File: config.mk
export PLATFORM = ihp-sg13g2
export DESIGN_NAME = reg_dump_ctrl
export DESIGN_NICKNAME = d
export VERILOG_FILES = /design/src/rtl/reg_dump_ctrl.sv
export SDC_FILE = /design/constraint.sdc
export NUM_CORES = 1
export LEC_CHECK = 0
export ABC_AREA = 1
export CAP_MARGIN = 20
export CORE_MARGIN = 24
export CORE_UTILIZATION = 25
export CTS_CLUSTER_SIZE = 5
export DETAILED_ROUTE_END_ITERATION = 7
export DONT_BUFFER_PORTS = 1
export GPL_TIMING_DRIVEN = 1
export PLACE_DENSITY = 0.51
export SKIP_CTS_REPAIR_TIMING = 1
export SYNTH_ARGS = -nofsm -noshare
export SYNTH_HDL_FRONTEND = slang
export SYNTH_SLANG_ARGS = --single-unit
File: constraint.sdc
create_clock -name clk -period 1.2 [get_ports clk]
set_input_delay 0.06 -clock clk [delete_from_list [all_inputs] [get_ports clk]]
set_output_delay 0.06 -clock clk [all_outputs]
set_load 0.05 [all_outputs]
File: src/rtl/reg_dump_ctrl.sv
// Debug-read scheduler: freezes the pipeline, borrows register bank
// read port 1 and streams every register to the debug unit.
//
// Ports:
//   clk, reset         clock, async active-high reset
//   i_dump_req         dump request (sampled in IDLE only)
//   i_pipe_empty       no register write pending in EX/MEM/WB
//   i_rf_data          combinational read data of bank port 1
//   i_dump_ready       debug unit accepts current word
//   o_stall_pipe       freeze PC/IF/ID, bubble ID->EX
//   o_rf_sel           port 1 address taken from o_rf_addr
//   o_rf_addr          register index being read
//   o_dump_valid       o_dump_data/o_dump_index valid
//   o_dump_data        captured register value
//   o_dump_index       index of o_dump_data
//   o_dump_done        one-cycle pulse after last word accepted
//   o_busy             high outside IDLE
module reg_dump_ctrl #(
  parameter int NUM_REGS   = 32,
  parameter int ADDR_WIDTH = 5
) (
  input  logic                  clk,
  input  logic                  reset,
  input  logic                  i_dump_req,
  input  logic                  i_pipe_empty,
  input  logic [31:0]           i_rf_data,
  input  logic                  i_dump_ready,
  output logic                  o_stall_pipe,
  output logic                  o_rf_sel,
  output logic [ADDR_WIDTH-1:0] o_rf_addr,
  output logic                  o_dump_valid,
  output logic [31:0]           o_dump_data,
  output logic [ADDR_WIDTH-1:0] o_dump_index,
  output logic                  o_dump_done,
  output logic                  o_busy
);

  typedef enum logic [2:0] {
    IDLE,
    DRAIN,
    READ,
    SEND,
    DONE
  } state_t;

  localparam logic [ADDR_WIDTH-1:0] LAST =
    ADDR_WIDTH'(NUM_REGS - 1);

  state_t                state;
  state_t                state_nx;
  logic [ADDR_WIDTH-1:0] cnt;
  logic [ADDR_WIDTH-1:0] cnt_nx;

  always_ff @(posedge clk or posedge reset) begin
    if (reset) begin
      state        <= IDLE;
      cnt          <= '0;
      o_dump_data  <= '0;
      o_dump_index <= '0;
    end else begin
      state <= state_nx;
      cnt   <= cnt_nx;
      if (state == READ) begin
        o_dump_data  <= i_rf_data;
        o_dump_index <= cnt;
      end
    end
  end

  // Terminal compare happens before the increment, so the
  // counter never wraps past NUM_REGS-1.
  always_comb begin
    state_nx = state;
    cnt_nx   = cnt;
    unique case (state)
      IDLE: begin
        if (i_dump_req) begin
          state_nx = DRAIN;
          cnt_nx   = '0;
        end
      end
      DRAIN: begin
        if (i_pipe_empty) state_nx = READ;
      end
      READ: state_nx = SEND;
      SEND: begin
        if (i_dump_ready) begin
          if (cnt == LAST) begin
            state_nx = DONE;
          end else begin
            cnt_nx   = cnt + 1'b1;
            state_nx = READ;
          end
        end
      end
      DONE: state_nx = IDLE;
      default: state_nx = IDLE;
    endcase
  end

  // Moore outputs; reset forces state to IDLE, so stall drops
  // asynchronously with reset.
  assign o_busy       = (state != IDLE);
  assign o_stall_pipe = (state != IDLE);
  assign o_rf_sel     = (state == READ);
  assign o_rf_addr    = (state == READ) ? cnt : '0;
  assign o_dump_valid = (state == SEND);
  assign o_dump_done  = (state == DONE);

endmodule

Word-level counts from Yosys, hierarchy flattened
Cells that the tools add are included.
{ "classes": {"n_addsub": 1, "n_eq_ne": 9, "mux": 10, "n_reduce_logical": 5} }
{ "op_table": {"columns": ["op", "count"], "rows": [
  ["5-bit two-way mux", 4],
  ["3-bit two-way mux", 4],
  ["3-bit case mux with 4 select lines", 1],
  ["5-bit case mux with 2 select lines", 1],
  ["2-bit != test (second input constant)", 4],
  ["3-bit by 2-bit == test with 1-bit output (second input constant)", 2],
  ["5-bit by 1-bit adder with 5-bit output (second input constant)", 1],
  ["5-bit == test (second input constant)", 1],
  ["4-bit AND reduction", 1],
  ["3-bit by 1-bit == test with 1-bit output (second input constant)", 1],
  ["3-bit == test (second input constant)", 1],
  ["3-bit logical NOT", 1],
  ["3-bit AND reduction", 1],
  ["3-bit nonzero test", 1],
  ["2-bit nonzero test", 1]
]} }
{ "totals": {"register_bits": 45, "in_bits": 37, "output_inout_bits": 47} }

Logic depth before layout (Yosys ltp)
Gate-level depths: netlist of run 1.
{ "depth": {"depth_word": 4, "ltp_mapped": 9, "ltp_nobuf": 9} }

Worst setup path after synthesis of run 1
No wires, ideal clock.
{ "synth_path": {"path_kind": "flip-flop to flip-flop", "startpoint": "reg state[0]", "endpoint": "reg o_dump_index[0]", "setup_ns": 0.122, "arrival_time_ns": 1.082, "setup_slack_ns": -0.004, "stages_incl_launch_ff": 8, "n_path_buf": 1, "cell_sequence": "dfrbpq_1 nor2_1 inv_1 nor2_1 buf_8 inv_2 nor2b_1 a21o_1"} }
{ "synth_via": {"elab_chain_len": 1} }
{ "synth_rtl": {"columns": ["element", "line", "rtl"], "rows": [
  ["start, declared", "49", "state_t state;"],
  ["start signal, assigned", "61", "state <= state_nx;"],
  ["3-bit by 2-bit == test with 1-bit output", "63", "if (state == READ) begin"],
  ["end signal, assigned", "65", "o_dump_index <= cnt;"],
  ["end, declared", "33", "output logic [ADDR_WIDTH-1:0] o_dump_index,"]
]} }
Every way passes these cells.
A chain may end at the register's enable or synchronous reset.

Worst setup path in the final report of run 1
{ "layout_path": {"startpoint": "reg state[2]", "endpoint": "out o_rf_sel"} }
{ "layout_via": {"elab_chain_len": 1} }
{ "layout_rtl": {"columns": ["element", "line", "rtl"], "rows": [
  ["3-bit by 2-bit == test with 1-bit output", "105", "assign o_rf_sel = (state == READ);"],
  ["end, declared", "29", "output logic o_rf_sel,"]
]} }
Every way passes these cells.

==> impl_metrics.csv, run 1 <==
group,metric,value,unit
run_status,status,"completed",
critical_path,rrSetupSlack,180,ps
grt,grt_max_degree,9,
critical_path,worstSetupPathType,"flop to output port",
timing,slew_violations,0,
route,wl_per_cell,32.9,um
critical_path,cp_max_fo,8,
synthesis,syn_inst,158,
synthesis,synth_area,3500,um2
critical_path,crit_path_start_kind,"flop",
finish,drive_gt1_share,17.5,%
route,wl_metal3,3590,um
finish,syn_to_final_growth,29.6,%
synthesis,synth-seq-cells,45,
clock_tree,clock_latency,230,ps
route,wirelength,7690,um
floorplanning,nWellTaps,0,
power,ir_worst_vdd,9.05,mV
synthesis,synthFlopType,"dfrbpq_1",
finish,design_area,4540,um2
timing,fin_crit_sh,90.7,%
floorplanning,rows,30,
finish,diodes,0,
finish,nNetsFinal,270,
placement,dp_hpwl,5750,um
synthesis,syn_nets,195,
clock_tree,clk_pin_slew_worst_paths,50,ps
placement,dpl_cell_area,3630,um2
route,dr.pass1.iters,4,
grt,antenna_found_initial,0,
flow_run,drv_cap,0,
route,metal2Wirelength,4090,um
synthesis,syn-mean-instance-area,22.2,um2
route,drtAntennaViolNets,0,
route,drtIter0Drc,36,
synthesis,yosysSeqAreaShare,62.9,%
synthesis,yosysUniqueCellTypes,17,
critical_path,crit_path_end_kind,"output port",
floorplanning,die_h,166,um
timing,whs,41.9,ps
clock_tree,cts_buffers,9,
power,leakage,588,nW
floorplanning,io_pins,84,
critical_path,cp.arrival,1030,ps
grt,grt_overflow,0,
synthesis,synth.area.top_cells,"dfrbpq_1 63%, mux2_1 17%, nand2_1 3.5%",
floorplanning,die_area,27700,um2
synthesis,synth_top_area_share,62.9,%
clock_tree,h-tree-depth,3,
synthesis,synth_largest_area_cell,"dfrbpq_1",
timing,tns,0,ps
hold_path,hp-class,"primary input to flop",
clock_tree,clock_path_buffers,2,
clock_tree,cts_tree,"done",
route,remaining_drc_errors,0,
timing,finalSetupViolCount,0,
clock_tree,clockRootBuffer,"buf_4",
critical_path,worstPathRequired,1140,ps
floorplanning,core,13400,um2
synthesis,yosysMostFrequentCell,"dfrbpq_1",
timing,clock_skew,8.11,ps
timing,relSlewSlack,89.9,%
timing,drv_fanout,0,
power,power.density,1380,nW/um2
finish,num-fill-cells,843,
grt,grt_pass1_wl,10400,um
floorplanning,die_x,166,um
timing,fmax,919,MHz
route,vias,1333,
critical_path,crit_chain,"nor2_2 -> inv_2 -> nor2_2 -> buf_8 -> buf_4 -> buf_4",
route,routed_via_density,5.70,
timing,min_period,1090,ps
critical_path,cpMaxStageDelayCell,"dfrbpq_2",
synthesis,synthTopCellsByCount,"45 x dfrbpq_1, 32 x mux2_1, 17 x nand2_1, 13 x inv_1, 11 x nor2_1",
synthesis,ys_warn_count,1,
floorplanning,floorplan.initialDensity,26.2,%
grt,grt_pass1_vias,1370,
grt,grt_usage,3.62,%
clock_tree,cts_sinks,45,
placement,portBuffers,0,
timing,hold_viol,0,
route,wl_metal4,5,um
timing,worstMarginPinSlew,253,ps
critical_path,cpPeakStageDelay,210,ps
placement,gp_congestion,0.544,
## metrics by stage
step                utilization (%)  std cells  worst slack (ps)  total power, mW
detailed placement             27.1        180               126             5.49
CTS                            28.2        192              -159             6.13
floorplan                         -        158             -4.17             5.19
global route                   33.9        234            -0.912             6.59
finish                         33.9        234               112             6.25
global placement               27.1        180               141             5.49
## state kept, by name (all words and copies together), names as in the netlist
name	flops
state	3
cnt	5
o_dump_data	32
o_dump_index	5
## layer usage
layer / GRT usage (%) / part of all wire (%) / vias to the layer above
Metal1: - / - / 711
Metal2: 8.12 / 53 / 618
Metal3: 6.51 / 47 / 4
Metal4: 0 / 0.065 / 0
Metal5: 0 / 0 / -
## cells by family (layout without fill, tap and decap cells)
group	Yosys count	count (layout)	synth area share, %
muxes	32	32	16.6
AOI/OAI and AO/OA	7	7	2.33
and+or+nand+nor	53	53	12.6
buffers and inverters	21	97	5.54
DFF	45	45	62.9
## critical path: cells and delay by family (launching register included)
family,cells,cell delay [ps]
buffers and inverters,4,420
DFF,1,210
and+or+nand+nor,2,170
## report_power, final
part | switching, mW | internal (mW) | total (mW)
Clock | 0.343 | 0.283 | 0.627
Sequential | 1.22 | 2.92 | 4.15
Combinational | 0.654 | 0.821 | 1.48
## placed cells by master, fill, tap and decap left out, drive strengths merged
master,instances
and3,1
dfrbpq,45
inv,19
nand2,19
a21o,5
buf,44
nand3,8
nor2b,6
nor2,14
a21oi,2
nor3,4
mux2,32
nand2b,1
dlygate4sd3,34
## area by class of cell
type                       count  area [um2]  area share, %
sequential                    45        2210           48.6
multi-input combinational     92        1130           24.9
timing repair buffer          69         962           21.2
clock buffer                   9         131           2.88
clock inverter                 3        16.3          0.360
inverter                      16        94.3           2.08
## final timing paths
kind	start	end	depth (start not counted)
worst max-delay path	state[2]	o_rf_sel	6
worst min-delay path	i_dump_req	state[0]	4
worst max register to register	cnt[1]	cnt[2]	6
worst min register to register	cnt[3]	cnt[3]	2
max in group asynchronous	reset	o_dump_data[11]	3
min in group asynchronous	reset	o_dump_data[1]	1
No activity file was read; power rests on OpenSTA's default activity.
==> inputs of run 2 (changes only) <==
--- a/config.mk
+++ b/config.mk
@@ -7,6 +7,7 @@
 export LEC_CHECK = 0
 export ABC_AREA = 1
 export CAP_MARGIN = 20
+export CORE_ASPECT_RATIO = 0.7
 export CORE_MARGIN = 24
 export CORE_UTILIZATION = 25
 export CTS_CLUSTER_SIZE = 5
==> constraint.sdc (replaced) <==
create_clock -name clk -period 1.4 [get_ports clk]
set_input_delay 0.07 -clock clk [delete_from_list [all_inputs] [get_ports clk]]
set_output_delay 0.07 -clock clk [all_outputs]
set_load 0.05 [all_outputs]
==> run 2 against run 1 <==
Sequential power down 14%. Worst setup slack better by 47 ps. Via count down 11%. Sequential share of layout area up 8.7 points. Clock skew down 5.0 ps. Core utilization down 5.1 points. Wire length down 6.8%. Clock power up 27%. Hold slack worse by 17 ps. Critical path type unchanged. Largest power group unchanged.
==> impl_metrics.csv, run 2 (synthesis gave the netlist of run 1 again) <==
group,metric,value,unit
run_status,status,"completed",
grt,grt_overflow,0,
timing,worstMarginPinSlew,417,ps
critical_path,r2r-start,"state[2]",
power,leakage,614,nW
floorplanning,rows,25,
route,wl_per_cell,37.9,um
clock_tree,clockRootBuffer,"buf_8",
finish,largestRegisters,"o_dump_data: 32 flops, cnt: 5 flops, o_dump_index: 5 flops",
critical_path,rrSetupSlack,280,ps
finish,top_register,"o_dump_data",
finish,final_cell_mix,"45 x dfrbpq_1, 32 x mux2_1, 17 x nand2_1, 16 x inv_1, 13 x buf_1",
route,remaining_drc_errors,0,
timing,clock_skew,3.13,ps
grt,grt_max_degree,9,
placement,portBuffers,0,
flow_run,drv_cap,0,
power,ir_worst_vdd,10.7,mV
finish,final_common_cell,"dfrbpq_1",
route,wirelength,7170,um
clock_tree,cts_sinks,45,
power,power_frac_comb,19.9,%
power,power.density,1420,nW/um2
finish,design_area,3840,um2
placement,gp_congestion,0.539,
route,metal2Wirelength,2910,um
grt,antenna_found_initial,0,
timing,fin_crit_sh,88.7,%
finish,syn_to_final_growth,9.74,%
timing,slew_violations,0,
route,dr.pass1.iters,4,
power,p_sw_share,34.9,%
grt,grt_pass1_vias,1321,
critical_path,worstSetupPathType,"flop to output port",
timing,whs,24.9,ps
clock_tree,h-tree-depth,3,
grt,grt_pass1_wl,10600,um
finish,stdcell_count,189,
critical_path,worstPathRequired,1330,ps
critical_path,cp_max_fo,8,
clock_tree,cts_buffers,9,
timing,relSlewSlack,83.4,%
power,internal_power,3.56,mW
power,p_seq_share,65.5,%
timing,tns,0,ps
clock_tree,clock_latency,170,ps
floorplanning,core,13300,um2
route,top_layer_used,"Metal5",
critical_path,cp-startpoint,"state[2]",
critical_path,cp.arrival,1170,ps
route,routed_via_density,6.31,
finish,regArea,2200,um2
route,wl_metal4,93,um
floorplanning,floorplan.initialDensity,26.3,%
floorplanning,io_pins,84,
route,vias,1192,
placement,dp_cells,177,
hold_path,hp-start,"i_rf_data[0]",
power,pwr-share-clk,14.6,%
power,p_switching,1.91,mW
timing,min_period,1240,ps
timing,hold_viol,0,
floorplanning,die_area,27900,um2
critical_path,crit_path_end_kind,"output port",
finish,num-fill-cells,875,
finish,nNetsFinal,225,
placement,dp_hpwl,5960,um
grt,grt_usage,3.63,%
timing,rsz0062_at_grt,"false",
finish,largest_reg_flops,32,
floorplanning,nWellTaps,0,
critical_path,crit_path_start_kind,"flop",
timing,drv_fanout,0,
finish,diodes,0,
clock_tree,clock_path_buffers,2,
timing,finalSetupViolCount,0,
route,drtAntennaViolNets,0,
route,wl_metal3,4160,um
clock_tree,cts_tree,"done",
finish,multi_input_area,1100,um2
power,total_power,5.46,mW
finish,drive_gt1_share,14.8,%
hold_path,hp-class,"primary input to flop",
floorplanning,die_h,147,um
placement,dpl_cell_area,3610,um2
timing,fmax,806,MHz
clock_tree,clk_pin_slew_worst_paths,30,ps
floorplanning,die_x,189,um
route,drtIter0Drc,37,
-- run 2: changes by cell type in the layout (fill, tap and decap cells not counted), moves of 3 or more --
| cell | previous run | this run |
|---|---|---|
| nor2b_2 | 3 | 0 |
| nor2b_1 | 3 | 6 |
| nor2_1 | 7 | 11 |
| nor2_2 | 7 | 3 |
| dlygate4sd3_1 | 34 | 0 |
| buf_2 | 4 | 9 |
| buf_1 | 21 | 13 |
| buf_4 | 11 | 1 |
-- run 2: per-stage QoR --
stage	worst slack, ps	utilization, %
final	159	28.8
after global routing	8.87	28.8
after CTS	91.6	28.8
after detailed placement	270	27.1
after global placement	310	27.1
after floorplan	196	-
-- run 2: worst paths after layout --
check	end	depth (start not counted)
min in group asynchronous	o_dump_data[14]	1
max reg2reg	o_dump_data[9]	6
max in group asynchronous	o_dump_data[25]	3
max	o_rf_addr[4]	7
min	o_dump_data[0]	1
min reg2reg	cnt[3]	2
-- run 2: area by class of cell --
class / instances / area share (%)
flip-flops and latches: 45 / 57.3
multi-input cells: 92 / 28.7
repair buffers: 24 / 5.57
inverters: 16 / 2.41
clock inverters: 3 / 0.425
clock buffers: 9 / 5.52
-- run 2: power groups by stage --
stage	clock, mW	combinational (mW)	sequential, mW
after floorplan	0	0.974	3.48
after global placement	0	1.09	3.63
after detailed placement	0	1.11	3.62
after CTS	0.829	1.10	3.61
after global routing	0.881	1.20	3.65
final	0.798	1.08	3.58
-- run 2: per-layer routing --
metal,up-vias,track usage [%]
Metal5,-,0
Metal4,4,0
Metal3,22,7.47
Metal2,552,6.94
Metal1,614,-
-- run 2: worst max-delay path, stage by stage (launching register included) --
cell	delay (ps)
dfrbpq_1	210
nor2_1	90
inv_1	70
nor2_1	160
buf_8	140
inv_2	60
nor2_1	100
buf_2	180
==> inputs of run 3 (changes only) <==
--- a/config.mk
+++ b/config.mk
@@ -10,12 +10,12 @@
 export CORE_ASPECT_RATIO = 0.7
 export CORE_MARGIN = 24
 export CORE_UTILIZATION = 25
+export CTS_BUF_LIST = sg13g2_buf_4
 export CTS_CLUSTER_SIZE = 5
 export DETAILED_ROUTE_END_ITERATION = 7
 export DONT_BUFFER_PORTS = 1
 export GPL_TIMING_DRIVEN = 1
-export PLACE_DENSITY = 0.51
-export SKIP_CTS_REPAIR_TIMING = 1
+export PLACE_DENSITY = 0.4
 export SYNTH_ARGS = -nofsm -noshare
 export SYNTH_HDL_FRONTEND = slang
 export SYNTH_SLANG_ARGS = --single-unit
==> run 3 against run 2 <==
Final area increased by 11%. Combinational power rose by 5%. Hold slack got worse by 2.3 ps. First-iteration DRC count increased to 2.7 times the previous value. Total power down 4.1%. Wire length up 10%. Sequential cell count unchanged. Largest power group unchanged.
==> impl_metrics.csv, run 3 (synthesis gave the netlist of run 1 again) <==
group,metric,value,unit
run_status,status,"completed",
finish,largestRegisters,"o_dump_data: 32 flops, cnt: 5 flops, o_dump_index: 5 flops",
floorplanning,die_x,189,um
route,vias,1296,
route,wl_per_cell,36.3,um
power,p_switching,1.89,mW
grt,antenna_found_initial,0,
critical_path,worstPathRequired,1330,ps
timing,timing.final.ws_setup,135,ps
route,wl_metal3,3830,um
power,p_sw_share,36.0,%
timing,hold_viol,0,
finish,syn_to_final_growth,22.1,%
critical_path,cp_num_buf_inv,4,
power,leakage,596,nW
critical_path,crit_chain,"nor2_1 -> inv_1 -> nor2_2 -> inv_2 -> buf_1 -> nor2b_1 -> buf_4",
clock_tree,cts_buffers,9,
critical_path,cp_max_fo,7,
clock_tree,clock_latency,240,ps
clock_tree,cts_sinks,45,
route,metal2Wirelength,3970,um
clock_tree,h-tree-depth,3,
finish,top_register,"o_dump_data",
critical_path,crit_path_end_kind,"output port",
floorplanning,rows,25,
clock_tree,cts_setup_buffers,0,
critical_path,cpMaxStageDelayCell,"dfrbpq_1",
power,internal_power,3.35,mW
grt,grt_pass1_wl,11300,um
critical_path,cpPeakStageDelay,220,ps
power,ir_worst_vdd,7.42,mV
timing,rsz0062_at_grt,"true",
finish,final_cell_mix,"45 x dfrbpq_1, 33 x dlygate4sd3_1, 32 x mux2_1, 17 x nand2_1, 16 x inv_1",
timing,worstMarginPinSlew,420,ps
clock_tree,clockRootBuffer,"buf_4",
placement,portBuffers,0,
grt,grt_pass1_vias,1419,
route,wirelength,7890,um
timing,min_period,1260,ps
route,drtAntennaViolNets,0,
placement,dpl_cell_area,3580,um2
finish,stdcell_count,217,
power,power.density,1230,nW/um2
route,drtIter0Drc,99,
finish,diodes,0,
grt,grt_overflow,0,
timing,clock_skew,7.86,ps
placement,pre_cts_slack,195,ps
route,routed_via_density,5.97,
placement,dp_cells,172,
floorplanning,die_area,27900,um2
timing,fmax,791,MHz
timing,finalSetupViolCount,0,
timing,drv_fanout,0,
finish,largest_reg_flops,32,
route,remaining_drc_errors,0,
floorplanning,die_h,147,um
finish,drive_gt1_share,14.3,%
critical_path,cp_top_family,"buffers and inverters",
finish,post-route-util,32.1,%
finish,final_common_cell,"dfrbpq_1",
flow_run,drv_cap,0,
floorplanning,io_pins,84,
clock_tree,cts_tree,"done",
timing,slew_violations,0,
floorplanning,floorplan.initialDensity,26.3,%
floorplanning,core,13300,um2
critical_path,worstSetupPathType,"flop to output port",
clock_tree,clock_path_buffers,2,
placement,dp_hpwl,6380,um
grt,grt_usage,3.94,%
placement,gp_congestion,0.528,
power,p_seq_share,68.6,%
timing,relSlewSlack,83.3,%
route,dr.pass1.iters,4,
power,pwr-share-clk,9.9,%
route,wl_metal4,82,um
hold_path,hp-class,"primary input to flop",
power,power_frac_comb,21.5,%
grt,grt_max_degree,9,
finish,design_area,4280,um2
finish,nNetsFinal,253,
critical_path,cp.arrival,1190,ps
floorplanning,nWellTaps,0,
timing,fin_crit_sh,90.3,%
clock_tree,clk_pin_slew_worst_paths,50,ps
critical_path,crit_path_start_kind,"flop",
run 3: changes by cell type in the layout (fill, tap and decap cells not counted), sizes merged:
cell / before / now
dlygate4sd3: 0 / 33
buf: 33 / 28
run 3: repair_timing:
| action | in CTS | in global routing |
|---|---|---|
| endpoints found under the setup margin | 2 | 2 |
| gates resized for setup | 1 | 2 |
| hold endpoints to repair | 33 | 0 |
| hold buffers | 33 | 0 |
run 3: worst register-to-register path, stage delays in order, from the launching register on:
cell	delay [ps]
dfrbpq_1	220
inv_2	70
nor2_2	70
nand2_2	90
inv_2	150
nand3_1	300
nand2_2	120
nand2_1	60
nand2_1	30
run 3: final cells by class:
cell class / instances / area, um2
Clock inverter: 3 / 16.3
Clock buffer: 9 / 131
Inverter: 16 / 92.5
Sequential cell: 45 / 2200
Multi-Input combinational cell: 92 / 1110
Timing Repair Buffer: 52 / 726
Fill cell: 843 / 9060
run 3: power by group through the flow:
stage / sequential, mW / combinational [mW] / clock (mW)
after global placement: 3.65 / 1.05 / 0
after CTS: 3.63 / 1.14 / 0.539
final: 3.59 / 1.13 / 0.519
after global routing: 3.67 / 1.24 / 0.589
after floorplan: 3.48 / 0.974 / 0
after detailed placement: 3.64 / 1.08 / 0
run 3: worst paths after layout:
| kind | cells past startpoint | slack, ps | endpoint | startpoint |
|---|---|---|---|---|
| max | 7 | 140 | o_rf_addr[1] | state[0] |
| min | 3 | 20 | state[1] | i_dump_ready |
| max reg2reg | 8 | 180 | cnt[1] | state[1] |
| min reg2reg | 2 | 290 | cnt[3] | cnt[3] |
| max in group asynchronous | 3 | 910 | o_dump_data[9] | reset |
| min in group asynchronous | 1 | 100 | o_dump_index[3] | reset |
run 3: metrics by stage:
stage | hold WS, ps | total power, mW | setup TNS, ps
after global placement | 200 | 4.69 | 0
after floorplan | 199 | 4.45 | 0
after CTS | 3.81 | 5.31 | 0
after global routing | 8.25 | 5.50 | -46.9
after detailed placement | 201 | 4.72 | 0
final | 22.6 | 5.24 | 0
run 3: routing by layer:
| metal | part of all wire (%) | global-route usage, % |
|---|---|---|
| Metal3 | 49 | 6.71 |
| Metal5 | 0 | 0 |
| Metal2 | 50 | 9.33 |
| Metal4 | 1.0 | 0 |
